## config.mk

```make
export PLATFORM = ihp-sg13g2
export DESIGN_NAME = seq_divider
export DESIGN_NICKNAME = d
export VERILOG_FILES = /design/src/rtl/seq_divider_pkg.sv /design/src/rtl/seq_divider_restore_step.sv /design/src/rtl/seq_divider.sv
export SDC_FILE = /design/constraint.sdc
export NUM_CORES = 1
export LEC_CHECK = 0
export BUFFER_PORTS_ARGS = -buffer_cell sg13g2_buf_2
export CORE_MARGIN = 20
export CORE_UTILIZATION = 60
export DETAILED_ROUTE_END_ITERATION = 10
export PLACE_DENSITY = 0.88
export SYNTH_ARGS = -nofsm -noshare
export SYNTH_HDL_FRONTEND = slang
export SYNTH_SLANG_ARGS = --single-unit
export TNS_END_PERCENT = 50
```

## constraint.sdc

```tcl
create_clock -name clk -period 5.5 [get_ports clk]
set_input_delay 1.1 -clock clk [delete_from_list [all_inputs] [get_ports clk]]
set_output_delay 1.1 -clock clk [all_outputs]
set_load 0.02 [all_outputs]
```

## src/rtl/seq_divider_pkg.sv

```systemverilog
// rtl/seq_divider_pkg.sv - shared state encoding and sizing helpers for the sequential divider
package seq_divider_pkg;

  typedef enum logic [1:0] {
    IDLE = 2'd0,
    RUN  = 2'd1,
    FIX  = 2'd2,
    DONE = 2'd3
  } state_t;

  // Iteration counter must hold the value WIDTH itself, hence the extra bit.
  function automatic int count_bits(input int width);
    return $clog2(width) + 1;
  endfunction

endpackage

```

## src/rtl/seq_divider_restore_step.sv

```systemverilog
// rtl/seq_divider_restore_step.sv - one restoring-division step built on a borrow-propagate chain
module restore_step #(
  parameter int WIDTH = 32
) (
  input  logic [WIDTH:0]   rem_shift,
  input  logic [WIDTH-1:0] dvs_mag,
  output logic [WIDTH-1:0] rem_next,
  output logic             q_bit
);

  logic [WIDTH-1:0] diff;
  logic             borrow_out;

  always_comb begin
    logic b;
    b    = 1'b0;
    diff = '0;
    for (int i = 0; i < WIDTH; i++) begin
      diff[i] = rem_shift[i] ^ dvs_mag[i] ^ b;
      b       = (~rem_shift[i] & dvs_mag[i]) | (~(rem_shift[i] ^ dvs_mag[i]) & b);
    end
    // Top stage subtracts a zero divisor bit; a set top bit absorbs any borrow.
    borrow_out = ~rem_shift[WIDTH] & b;
  end

  assign q_bit    = ~borrow_out;
  assign rem_next = q_bit ? diff : rem_shift[WIDTH-1:0];

endmodule

```

## src/rtl/seq_divider.sv

```systemverilog
// rtl/seq_divider.sv - multi-cycle restoring divider (DIV/DIVU) producing quotient and remainder
module seq_divider
  import seq_divider_pkg::*;
#(
  parameter int WIDTH = 32
) (
  input  logic             clk,
  input  logic             rst,
  input  logic             start,
  input  logic             is_signed,
  input  logic [WIDTH-1:0] dividend,
  input  logic [WIDTH-1:0] divisor,
  output logic             busy,
  output logic             done,
  output logic [WIDTH-1:0] quotient,
  output logic [WIDTH-1:0] remainder,
  output logic             div_by_zero
);

  localparam int CW = count_bits(WIDTH);

  state_t           state;
  logic [CW-1:0]    count;
  logic [WIDTH-1:0] rem;
  logic [WIDTH-1:0] quo;
  logic [WIDTH-1:0] dvs_mag;
  logic [WIDTH-1:0] dividend_q;
  logic             sign_q;
  logic             sign_r;

  logic [WIDTH-1:0] dividend_mag;
  logic [WIDTH-1:0] divisor_mag;
  logic [WIDTH-1:0] rem_next;
  logic             q_bit;

  // min_int negates to itself, which is exactly its unsigned magnitude.
  assign dividend_mag = (is_signed && dividend[WIDTH-1]) ? -dividend : dividend;
  assign divisor_mag  = (is_signed && divisor[WIDTH-1])  ? -divisor  : divisor;

  restore_step #(
    .WIDTH(WIDTH)
  ) u_step (
    .rem_shift(({rem, quo[WIDTH-1]})),
    .dvs_mag  (dvs_mag),
    .rem_next (rem_next),
    .q_bit    (q_bit)
  );

  always_ff @(posedge clk or posedge rst) begin
    if (rst) begin
      state       <= IDLE;
      count       <= '0;
      rem         <= '0;
      quo         <= '0;
      dvs_mag     <= '0;
      dividend_q  <= '0;
      sign_q      <= 1'b0;
      sign_r      <= 1'b0;
      busy        <= 1'b0;
      done        <= 1'b0;
      quotient    <= '0;
      remainder   <= '0;
      div_by_zero <= 1'b0;
    end else begin
      case (state)
        IDLE: begin
          if (start) begin
            dividend_q  <= dividend;
            quo         <= dividend_mag;
            dvs_mag     <= divisor_mag;
            sign_q      <= is_signed & (dividend[WIDTH-1] ^ divisor[WIDTH-1]);
            sign_r      <= is_signed & dividend[WIDTH-1];
            rem         <= '0;
            count       <= '0;
            busy        <= 1'b1;
            quotient    <= '0;
            remainder   <= '0;
            div_by_zero <= 1'b0;
            state       <= RUN;
          end
        end
        RUN: begin
          rem   <= rem_next;
          quo   <= {quo[WIDTH-2:0], q_bit};
          count <= count + 1'b1;
          if (count == CW'(WIDTH - 1)) begin
            state <= FIX;
          end
        end
        FIX: begin
          // A zero divisor magnitude only arises from a zero divisor.
          if (dvs_mag == '0) begin
            quotient    <= '1;
            remainder   <= dividend_q;
            div_by_zero <= 1'b1;
          end else begin
            quotient    <= sign_q ? -quo : quo;
            remainder   <= sign_r ? -rem : rem;
            div_by_zero <= 1'b0;
          end
          done  <= 1'b1;
          state <= DONE;
        end
        DONE: begin
          done  <= 1'b0;
          busy  <= 1'b0;
          state <= IDLE;
        end
        default: begin
          state <= IDLE;
        end
      endcase
    end
  end

endmodule

```

## Word-level counts from Yosys, hierarchy flattened

Cells that the tools add are included.

- Word-level logic and storage cells: 287
- Bits in registers: 205

- $add $sub $neg: 5
- Equality and inequality tests: 6
- Reduce and logical (&&, ||, !) cells: 13
- Mux-type cells: 24
- Bitwise operators: 226

Operators by type and width:

| cell | count |
|---|---|
| 32-bit 2-to-1 mux | 9 |
| 32-bit case mux with 2 select lines | 4 |
| 32-bit negation | 4 |
| 1-bit AND | 66 |
| 1-bit inverter | 65 |
| 1-bit XOR | 64 |
| 32-bit logical NOT | 1 |
| 1-bit bitwise OR | 31 |
| 6-bit case mux with 2 select lines | 1 |
| 2-bit AND reduction | 5 |
| 2-bit case mux with 4 select lines | 1 |
| 2-bit nonzero test | 4 |
| 6-bit by 1-bit adder with 6-bit output, second input constant | 1 |
| 6-bit by 5-bit == test with 1-bit output, second input constant | 1 |
| 6-bit 2-to-1 mux | 1 |
| 1-bit case mux with 2 select lines | 3 |
| 2-bit == test, second input constant | 2 |
| 2-bit 2-to-1 mux | 2 |
| 2-bit != test, second input constant | 2 |
| 1-bit 2-to-1 mux | 3 |
| 2-bit by 1-bit == test with 1-bit output, second input constant | 1 |
| 1-bit logical AND | 2 |
| 2-bit logical NOT | 1 |

## Logic depth before layout (Yosys ltp)

Gate-level depths: netlist of the first run.

- Word-level depth: 67
- Depth in mapped cells: 19

## Hierarchy

From an unflattened synthesis of the first run, not the netlist that was laid out.

- Cell total of the unflattened synthesis: 1535
- Area total of the unflattened synthesis: 23437.5 um^2

Modules (own cells, without submodules):

| module | times used | cells each | area each (um^2) | seq. area each (um^2) |
|---|---|---|---|---|
| seq_divider | 1 | 1222 | 20159.0 | 10042.7 |
| restore_step | 1 | 313 | 3278.5 | 0.0 |

## Worst setup path before layout of the first run

No wires, ideal clock.

- Kind: in2reg
- From: input port dividend[0]
- To: register quo[31]
- Arrival time: 3.354 ns
- Cell stages on the path: 17
- Setup slack: 2.027 ns
- Setup time: 0.119 ns
- Cell sequence: buf_4 or4_1 nor4_2 nand4_1 or4_1 or4_1 or2_1 buf_1 or4_1 or2_1 or3_1 buf_1 or4_1 or2_1 o21ai_1 nand3_1 nand2_1

- Cells in the longest elaborated chain, start to end: 4

Ends and longest elaborated chain:

| what | RTL line | RTL |
|---|---|---|
| start, declared | seq_divider.sv:11 | `input logic [WIDTH-1:0] dividend,` |
| 32-bit negation | seq_divider.sv:37 | `assign dividend_mag = (is_signed && dividend[WIDTH-1]) ? -dividend : dividend;` |
| 32-bit 2-to-1 mux | seq_divider.sv:37 |  |
| 32-bit 2-to-1 mux | seq_divider.sv:67 | `if (start) begin` |
| 32-bit case mux with 2 select lines | seq_divider.sv:65 | `case (state)` |
| end signal, assigned | seq_divider.sv:69 | `quo <= dividend_mag;` |
| end signal, assigned | seq_divider.sv:84 | `quo <= {quo[WIDTH-2:0], q_bit};` |
| end, declared | seq_divider.sv:25 | `logic [WIDTH-1:0] quo;` |

No other way between the ends. The select of a mux whose other input is x is not followed.
A chain may end at the register's enable or synchronous reset.

## Final worst setup path of the first run

Same ends and word-level chain as after synthesis.

==> results.py, run 1 <==
metrics = {
    "global_routing": {
        "grt_pass1_vias": 10500,
        "grt_max_degree": 9,
        "grt_pass1_wl_um": 68200,
        "antenna_found_initial": 0,
        "grt_overflow_total": 0,
        "gr-usage-all-layers_pct": 10.2,
    },
    "min_path": {
        "min_path_type": "reg2reg",
    },
    "timing": {
        "finalClockSkew_ns": 0.00822,
        "tightest_slew_ns": 0.546,
        "finalSetupViolations": 0,
        "fmaxAchievable_ghz": 0.294,
        "drv_fanout": 0,
        "finalHoldViolCount": 0,
        "slew_headroom_pct": 78.2,
        "rsz0062_at_grt": "false",
        "report.final.slew_viol_count": 0,
        "fin_setup_tns_ns": 0,
        "fin_crit_sh_pct": 61.8,
        "whs_ns": 0.282,
        "period_needed_ns": 3.40,
    },
    "clock_tree": {
        "cts_setup_buffers": 0,
        "root_buffer": "buf_8",
        "clock_latency_ns": 0.30,
        "cts_made_buffers": 31,
        "clock_sinks": 205,
        "cts-htree-levels": 2,
        "hold_buffers": 0,
        "cts_tree": "built",
        "clk_pin_slew_ns": 0.03,
        "max-clock-path-buffers": 3,
        "cts_resized": 0,
    },
    "yosys": {
        "seq_area_frac_synth_pct": 43.5,
        "yosysWarnings": 1,
        "postSynthAreaPerCell_sq_um": 15.0,
        "synth_nets": 1603,
        "yosys.area.top_type": "dfrbpq_1",
        "synth_top_area_share_pct": 43.5,
        "yosysMostFrequentCell": "o21ai_1",
        "syn_inst": 1535,
        "yosysUniqueCellTypes": 35,
        "syn_area_sq_um": 23100,
        "synthFlopType": "dfrbpq_1",
        "netlist_top_cells_area": "dfrbpq_1 (44%), o21ai_1 (8.2%), xnor2_1 (6.7%), nand2_1 (5.9%), xor2_1 (4.7%)",
        "ys_ff_latch": 205,
        "synth_common_cells": "o21ai_1 (208), dfrbpq_1 (205), nand2_1 (189)",
    },
    "power_and_ir_drop": {
        "p_leak_uw": 0.947,
        "worst_ir_drop_vdd_uv": 2620,
        "power.density_nw_per_um2": 130,
    },
    "layout": {
        "area_growth_syn_to_layout_pct": 10.4,
        "fin_util_pct": 67.4,
        "drive_gt1_share_pct": 10.5,
        "nets": 1755,
        "insertedDiodeCount": 0,
    },
    "route": {
        "drt-initial-drc-count": 685,
        "drt-total-wl_um": 44000,
        "wl_metal2_um": 22900,
        "first_pass_iters": 5,
        "top_layer": "Metal4",
        "viasPerCell": 6.50,
        "wl_metal3_um": 18600,
        "num_vias": 11000,
        "drc": 0,
        "wl_per_cell_um": 26.1,
        "dr_wl_metal4_um": 2500,
        "ant_nets": 0,
    },
    "floorplan": {
        "placementRows": 51,
        "start_util_pct": 61.1,
        "ios": 135,
        "core_sq_um": 37800,
        "die-area_sq_um": 55700,
        "tap_cells": 0,
        "die_w_um": 236,
        "die_h_um": 236,
    },
    "critical_path": {
        "required_ns": 5.68,
        "path_class": "in2reg",
        "cp-end-kind": "register",
        "critPathMaxFanout": 6,
        "startpoint_type": "input pin",
        "crit_arrival_ns": 3.58,
        "regToRegSetupSlack_ns": 2.13,
    },
    "place": {
        "portBuffers": 134,
        "dp_hpwl_um": 35300,
        "gp_congestion": 0.511,
    },
    "outcome": {
        "outcome": "complete, no violations",
    },
    "job": {
        "cap_violations": 0,
    },
}
[metrics by stage]
stage | cell area [sq um] | total power [uW] | setup WS [ns] | instances
2_1_floorplan | 23100 | 2050 | 0.718 | 1535
3_3_place_gp | 24000 | 2080 | 1.92 | 1654
3_5_place_dp | 24000 | 2080 | 1.87 | 1654
4_1_cts | 25500 | 3310 | 2.15 | 1688
5_1_grt | 25500 | 3370 | 1.77 | 1688
6_report | 25500 | 3300 | 2.10 | 1688
[sequential cells by signal (all words and copies together) (netlist names)]
signal,cells
done,1
sign_r,1
quotient,32
rem,32
count,6
state,2
quo,32
dividend_q,32
remainder,32
sign_q,1
dvs_mag,32
busy,1
div_by_zero,1
[final timing paths]
path | cells after the start | end | start
min in group asynchronous | 2 | rem[29] | rst
max in group asynchronous | 8 | quotient[8] | rst
hold reg to reg | 2 | remainder[7] | remainder[7]
hold / removal | 2 | remainder[7] | remainder[7]
setup / recovery | 15 | quo[31] | dividend[0]
setup reg to reg | 16 | rem[1] | quo[31]
[per-layer routing]
metal,vias up,track usage [%]
Metal1,5619,-
Metal3,364,15.3
Metal5,-,0
Metal2,4994,26.3
Metal4,0,0.402
[logic make-up after synthesis]
logic type             Yosys count  synth area share [%]
flip-flops                     205                  43.5
XOR/XNOR                       181                  11.4
AND/OR/NAND/NOR                505                  18.7
multiplexers                    32                  2.52
buffers and inverters          207                  6.60
AO/OA/AOI/OAI                  405                  17.3
[power by group]
part           switching [uW]  internal, uW
Sequential               6.79          1940
Combinational            71.0          45.6
Clock                     421           814
Total                     498          2800
[area by class of cell]
cell class | count | area, sq um
Clock buffer | 34 | 1410
Fill cell | 1748 | 12300
Inverter | 61 | 332
Multi-Input combinational cell | 1123 | 11500
Sequential cell | 205 | 10000
Timing Repair Buffer | 265 | 2170
[critical path: stages]
cell and delay (ns):
buf_2 0.09, or4_1 0.25, nor4_2 0.20, nand4_1 0.23, or4_1 0.26, or4_1 0.22
or2_1 0.15, or4_1 0.18, or2_1 0.13, or3_1 0.20, or4_1 0.22, or2_1 0.12
o21ai_1 0.09, nand3_1 0.09, nand2_1 0.05
[cell usage in the layout, fill, tap and decap left out, drive strengths merged]
cell / count
a21o: 45
nand2: 189
a21oi: 97
nand4: 10
xor2: 74
nor3: 33
mux2: 32
buf: 299
nor2: 105
and4: 3
and3: 5
nand3b: 4
nor2b: 35
and2: 15
a22oi: 43
o21ai: 208
nand3: 19
nor4: 19
inv: 61
or3: 6
xnor2: 107
or4: 13
or2: 19
dfrbpq: 205
a221oi: 12
nand2b: 30
(Power assumes the default switching activity.)
==> run 2, diff against run 1 <==
--- a/config.mk
+++ b/config.mk
@@ -7,9 +7,9 @@
 export LEC_CHECK = 0
 export BUFFER_PORTS_ARGS = -buffer_cell sg13g2_buf_2
 export CORE_MARGIN = 20
-export CORE_UTILIZATION = 60
+export CORE_UTILIZATION = 54
 export DETAILED_ROUTE_END_ITERATION = 10
-export PLACE_DENSITY = 0.88
+export PLACE_DENSITY = 0.84
 export SYNTH_ARGS = -nofsm -noshare
 export SYNTH_HDL_FRONTEND = slang
 export SYNTH_SLANG_ARGS = --single-unit
==> constraint.sdc (replaced) <==
create_clock -name clk -period 3.05 [get_ports clk]
set_input_delay 0.61 -clock clk [delete_from_list [all_inputs] [get_ports clk]]
set_output_delay 0.61 -clock clk [all_outputs]
set_load 0.02 [all_outputs]
==> run 2 against run 1 <==
Net effect: via count grew 0.24%; clock power grew 80%; count of clock-buffer cells in the layout is the same; combinational power grew 88%; global-route usage shrank 0.50 points; non-clock buffer count grew 27; utilization shrank 5.2 points; register-to-register slack lost 1.9 ns; highest routed layer is now Metal5.
==> results.py, run 2 (synthesized netlist as in run 1, its figures left out) <==
metrics = {
    "outcome": {
        "outcome": "complete, no violations",
    },
    "layout": {
        "fill_cells": 2067,
        "insertedDiodeCount": 0,
        "area_growth_syn_to_layout_pct": 11.5,
        "most-common-layout-cells": "o21ai_1 (208), dfrbpq_1 (205), nand2_1 (189)",
        "final_common_cell": "o21ai_1",
        "nets": 1782,
        "drive_gt1_share_pct": 11.1,
        "fin_cells": 1715,
    },
    "power_and_ir_drop": {
        "power.density_nw_per_um2": 232,
        "swShare_pct": 15.1,
        "power.switching_uw": 902,
        "worst_ir_drop_vdd_uv": 2860,
        "clkPwrFrac_pct": 37.3,
        "p_leak_uw": 1.15,
        "p_int_uw": 5060,
        "p_comb_share_pct": 3.7,
        "power_frac_seq_pct": 59.0,
    },
    "clock_tree": {
        "clk_pin_slew_ns": 0.03,
        "hold_buffers": 0,
        "max-clock-path-buffers": 3,
        "cts_tree": "built",
        "cts-htree-levels": 2,
        "cts_made_buffers": 31,
        "root_buffer": "buf_8",
        "clock_latency_ns": 0.30,
        "clock_sinks": 205,
    },
    "floorplan": {
        "start_util_pct": 55.8,
        "die_w_um": 247,
        "die_h_um": 247,
        "tap_cells": 0,
        "core_sq_um": 41400,
        "ios": 135,
        "die-area_sq_um": 60800,
        "placementRows": 53,
    },
    "timing": {
        "finalSetupViolations": 0,
        "setup_slack_ns": 0.217,
        "slew_headroom_pct": 82.1,
        "period_needed_ns": 2.83,
        "report.final.slew_viol_count": 0,
        "drv_fanout": 0,
        "finalHoldViolCount": 0,
        "finalClockSkew_ns": 0.0114,
        "fin_crit_sh_pct": 92.9,
        "fin_setup_tns_ns": 0,
        "tightest_slew_ns": 0.448,
        "fmaxAchievable_ghz": 0.353,
    },
    "critical_path": {
        "crit_arrival_ns": 3.01,
        "regToRegSetupSlack_ns": 0.22,
        "critPathMaxFanout": 7,
        "required_ns": 3.23,
        "startpoint_type": "register",
        "path_class": "reg2reg",
        "cp-end-kind": "register",
    },
    "global_routing": {
        "grt_overflow_total": 0,
        "grt_pass1_wl_um": 71600,
        "antenna_found_initial": 0,
        "grt_pass1_vias": 10800,
        "gr-usage-all-layers_pct": 9.69,
        "grt_max_degree": 9,
    },
    "route": {
        "drt-initial-drc-count": 672,
        "drc": 0,
        "first_pass_iters": 5,
        "ant_nets": 0,
        "wl_per_cell_um": 26.6,
        "viasPerCell": 6.42,
        "drt-total-wl_um": 45600,
        "num_vias": 11000,
    },
    "job": {
        "cap_violations": 0,
    },
    "place": {
        "dp_hpwl_um": 36400,
        "portBuffers": 134,
        "place_inst": 1673,
        "gp_congestion": 0.521,
        "pre_cts_ws_ns": 0.0563,
    },
    "min_path": {
        "min_path_type": "reg2reg",
    },
}
[run 2: repair_timing]
action                     4_1_cts  5_1_grt
setup endpoints to repair        0       35
setup buffers                    0        8
gates resized for setup          0        0
[run 2: critical path, stage by stage, from the launching register on]
cell and delay, ns:
dfrbpq_1 0.23, or4_1 0.29, nor4_2 0.21, nand4_1 0.19
or4_1 0.28, nor4_2 0.17, nand3_1 0.21, or4_2 0.27
or3_2 0.20, nor3_2 0.11, nand3b_1 0.13, o21ai_1 0.12
xor2_1 0.12, a21oi_1 0.08, a21o_1 0.11
[run 2: power by group through the flow]
stage / sequential [uW] / clock [uW] / combinational (uW)
global route: 3520 / 2320 / 241
detailed placement: 3540 / 0 / 218
global placement: 3540 / 0 / 212
CTS: 3520 / 2240 / 219
finish: 3520 / 2230 / 220
floorplan: 3550 / 0 / 136
[run 2: final timing paths]
| path | end | cells past startpoint | startpoint |
|---|---|---|---|
| worst max-delay path | quotient[31] | 14 | quo[0] |
| worst min-delay path | remainder[7] | 2 | remainder[7] |
| worst max register to register | quotient[31] | 14 | quo[0] |
| worst min register to register | remainder[7] | 2 | remainder[7] |
| max in group asynchronous | quo[9] | 6 | rst |
| min in group asynchronous | quotient[26] | 3 | rst |
[run 2: metrics by stage]
stage	power [uW]	cell area, sq um	util [%]	hold WS [ns]
finish	5960	25700	62.2	0.283
global route	6080	25700	62.2	0.296
CTS	5970	25600	62.0	0.283
detailed placement	3760	24200	58.6	0.276
global placement	3760	24200	58.6	0.271
floorplan	3680	23100	-	0.263
[run 2: cell type report]
| cell class | count | area (sq um) | area share, % |
|---|---|---|---|
| multi-input cells | 1123 | 11500 | 44.7 |
| inverters | 61 | 334 | 1.30 |
| flip-flops and latches | 205 | 10000 | 39.1 |
| repair buffers | 292 | 2420 | 9.41 |
| clock buffers | 34 | 1410 | 5.49 |
[run 2: metal layers]
metal / wire (um) / vias to the layer above / GRT usage [%] / share of wire (%)
Metal1: - / 5679 / - / -
Metal2: 24100 / 4980 / 24.6 / 53
Metal3: 19700 / 342 / 15.1 / 43
Metal4: 1840 / 2 / 0.0713 / 4.0
Metal5: 6 / - / 0 / 0.013
==> run 3, diff against run 2 <==
--- a/config.mk
+++ b/config.mk
@@ -5,11 +5,12 @@
 export SDC_FILE = /design/constraint.sdc
 export NUM_CORES = 1
 export LEC_CHECK = 0
+export ABC_AREA = 1
 export BUFFER_PORTS_ARGS = -buffer_cell sg13g2_buf_2
 export CORE_MARGIN = 20
-export CORE_UTILIZATION = 54
+export CORE_UTILIZATION = 65
 export DETAILED_ROUTE_END_ITERATION = 10
-export PLACE_DENSITY = 0.84
+export PLACE_DENSITY = 0.95
 export SYNTH_ARGS = -nofsm -noshare
 export SYNTH_HDL_FRONTEND = slang
 export SYNTH_SLANG_ARGS = --single-unit
==> constraint.sdc (replaced) <==
create_clock -name clk -period 3.6 [get_ports clk]
set_input_delay 0.72 -clock clk [delete_from_list [all_inputs] [get_ports clk]]
set_output_delay 0.72 -clock clk [all_outputs]
set_load 0.02 [all_outputs]
==> run 3 against run 2 <==
Net effect: the flow now finishes with violations (negative setup slack); routed wire length is 42% higher; die area is 14% lower; fmax is 35% lower; critical path depth is 52 higher; power is 120% higher; first-iteration DRC count grew to 2.5 times the previous value; via count is 29% higher; clock power is 13% lower; cell count is 18% higher; non-clock buffer count is 210 higher; utilization is 17 points higher; highest routed layer unchanged.
==> results.py, run 3 <==
metrics = {
    "timing": {
        "fmaxAchievable_ghz": 0.229,
        "period_needed_ns": 4.37,
        "report.final.slew_viol_count": 0,
        "finalSetupViolations": 47,
        "setup_slack_ns": -0.773,
        "rsz0062_at_grt": "true",
        "slew_headroom_pct": 80.8,
        "fin_crit_sh_pct": 121,
        "finalClockSkew_ns": 0.0146,
        "tightest_slew_ns": 0.480,
        "finalHoldViolCount": 0,
        "drv_fanout": 0,
    },
    "yosys": {
        "synth_top_area_share_pct": 43.4,
        "synth_common_cells": "o21ai_1 (277), nand2_1 (216), dfrbpq_1 (205)",
        "seq_area_frac_synth_pct": 43.4,
        "synth_nets": 1655,
        "yosys.area.top_type": "dfrbpq_1",
        "syn_inst": 1587,
        "yosysUniqueCellTypes": 34,
        "yosysWarnings": 1,
        "synthFlopType": "dfrbpq_1",
        "ys_ff_latch": 205,
        "syn_area_sq_um": 23100,
        "postSynthAreaPerCell_sq_um": 14.6,
        "netlist_top_cells_area": "dfrbpq_1 (43%), o21ai_1 (11%), nand2_1 (6.8%), xnor2_1 (5.6%), nand2_2 (4.0%)",
        "yosysMostFrequentCell": "o21ai_1",
    },
    "outcome": {
        "violations": "negative setup slack",
        "outcome": "complete, but fails checks",
    },
    "layout": {
        "insertedDiodeCount": 0,
        "drive_gt1_share_pct": 18.8,
        "nets": 2092,
        "area_growth_syn_to_layout_pct": 19.3,
        "fill_cells": 1182,
        "fin_util_pct": 79.2,
        "most-common-layout-cells": "buf_1 (351), o21ai_1 (277), nand2_1 (210)",
        "final_common_cell": "buf_1",
    },
    "floorplan": {
        "tap_cells": 0,
        "placementRows": 49,
        "ios": 135,
        "core_sq_um": 34900,
        "die-area_sq_um": 52300,
        "die_h_um": 229,
        "start_util_pct": 66.4,
        "die_w_um": 229,
    },
    "route": {
        "wl_metal2_um": 28700,
        "drt-initial-drc-count": 1698,
        "ant_nets": 0,
        "first_pass_iters": 5,
        "wl_per_cell_um": 32.0,
        "viasPerCell": 7.02,
        "dr_wl_metal4_um": 12300,
        "num_vias": 14200,
        "wl_metal3_um": 23600,
        "drc": 0,
        "drt-total-wl_um": 64800,
    },
    "critical_path": {
        "regToRegSetupSlack_ns": -0.77,
        "cp-endpoint": "rem[12]",
        "cpMaxStageDelayCell": "dfrbpq_1",
        "startpoint_type": "register",
        "rr_startpoint": "rem[1]",
        "path_class": "reg2reg",
        "r2r_cells": 66,
        "cp_common_cell": "nand2_2",
        "rr_endpoint": "rem[12]",
        "crit_arrival_ns": 4.56,
        "critPathLaunch": "rem[1]",
        "required_ns": 3.79,
        "critPathMaxFanout": 7,
        "worst_path_largest_cell_delay_ns": 0.28,
        "cp-end-kind": "register",
    },
    "clock_tree": {
        "cts_tree": "built",
        "cts_made_buffers": 31,
        "cts-htree-levels": 2,
        "root_buffer": "buf_8",
        "clock_latency_ns": 0.31,
        "hold_buffers": 0,
        "clock_sinks": 205,
        "clk_pin_slew_ns": 0.03,
        "max-clock-path-buffers": 3,
    },
    "global_routing": {
        "gr-usage-all-layers_pct": 13.0,
        "grt_max_degree": 9,
        "grt_pass1_vias": 11500,
        "antenna_found_initial": 0,
        "grt_pass1_wl_um": 80400,
        "grt_overflow_total": 0,
    },
    "power_and_ir_drop": {
        "worst_ir_drop_vdd_uv": 8750,
        "total_power_uw": 12900,
        "power.density_nw_per_um2": 468,
        "p_leak_uw": 0.711,
    },
    "place": {
        "pre_cts_ws_ns": -0.298,
        "dp_hpwl_um": 39100,
        "portBuffers": 134,
        "gp_congestion": 0.514,
    },
    "job": {
        "cap_violations": 0,
    },
    "min_path": {
        "min_path_type": "reg2reg",
    },
}
==> run 3: cells by family after synthesis <==
| family | Yosys count | share of synthesized area, % |
|---|---|---|
| and+or+nand+nor | 560 | 21.1 |
| buffers and inverters | 271 | 9.96 |
| DFF | 205 | 43.4 |
| xor gates and xnor gates | 133 | 8.34 |
| AOI/OAI and AO/OA | 417 | 17.1 |
| muxes | 1 | 0.0784 |
==> run 3: worst max-delay path: cells and delay by family, from the launching register on <==
family | cells | cell delay (ns)
and+or+nand+nor | 62 | 3.35
DFF | 1 | 0.28
buffers and inverters | 2 | 0.22
xor gates and xnor gates | 1 | 0.21
AOI/OAI and AO/OA | 1 | 0.14
==> run 3: timing repair <==
item / CTS / global route
pin swaps: 7 / 28
gates cloned: 0 / 0
resized for setup: 24 / 40
setup endpoints to repair: 37 / 54
setup buffers: 22 / 130
==> run 3: worst min path at each step <==
stage,from,end,cells past startpoint,slack [ns]
3_3_place_gp,quotient[23],quotient[23],2,0.28
5_1_grt,dividend_q[25],dividend_q[25],2,0.31
6_report,remainder[24],remainder[24],2,0.29
2_1_floorplan,count[4],count[4],2,0.26
3_5_place_dp,remainder[25],remainder[25],2,0.28
4_1_cts,remainder[25],remainder[25],2,0.29
==> run 3: power by group <==
part	internal (uW)	switching, uW
clock network	1240	698
logic	2420	3320
registers	4570	652
==> run 3: final cells by class <==
class	count	area [sq um]	area share, %
sequential	205	10100	36.4
inverter	173	1020	3.68
timing repair buffer	502	4180	15.1
clock buffer	34	1410	5.11
multi-input combinational	1111	10900	39.7
==> run 3: metal layers <==
layer / global-route usage, % / vias to the layer above / share of wire, %
Metal1: - / 6176 / -
Metal2: 34.7 / 6425 / 44
Metal3: 18.0 / 1573 / 36
Metal4: 1.27 / 38 / 19
Metal5: 0 / - / 0.35
==> run 3: through the flow <==
step	cells	hold slack [ns]	area (sq um)	TNS, ns
2_1_floorplan	1587	0.264	23100	-0.713
3_3_place_gp	1840	0.277	24700	-0.101
3_5_place_dp	1840	0.283	24700	-9.37
4_1_cts	1896	0.292	26500	-5.28
5_1_grt	2025	0.313	27600	-37.90
6_report	2025	0.289	27600	-26.19
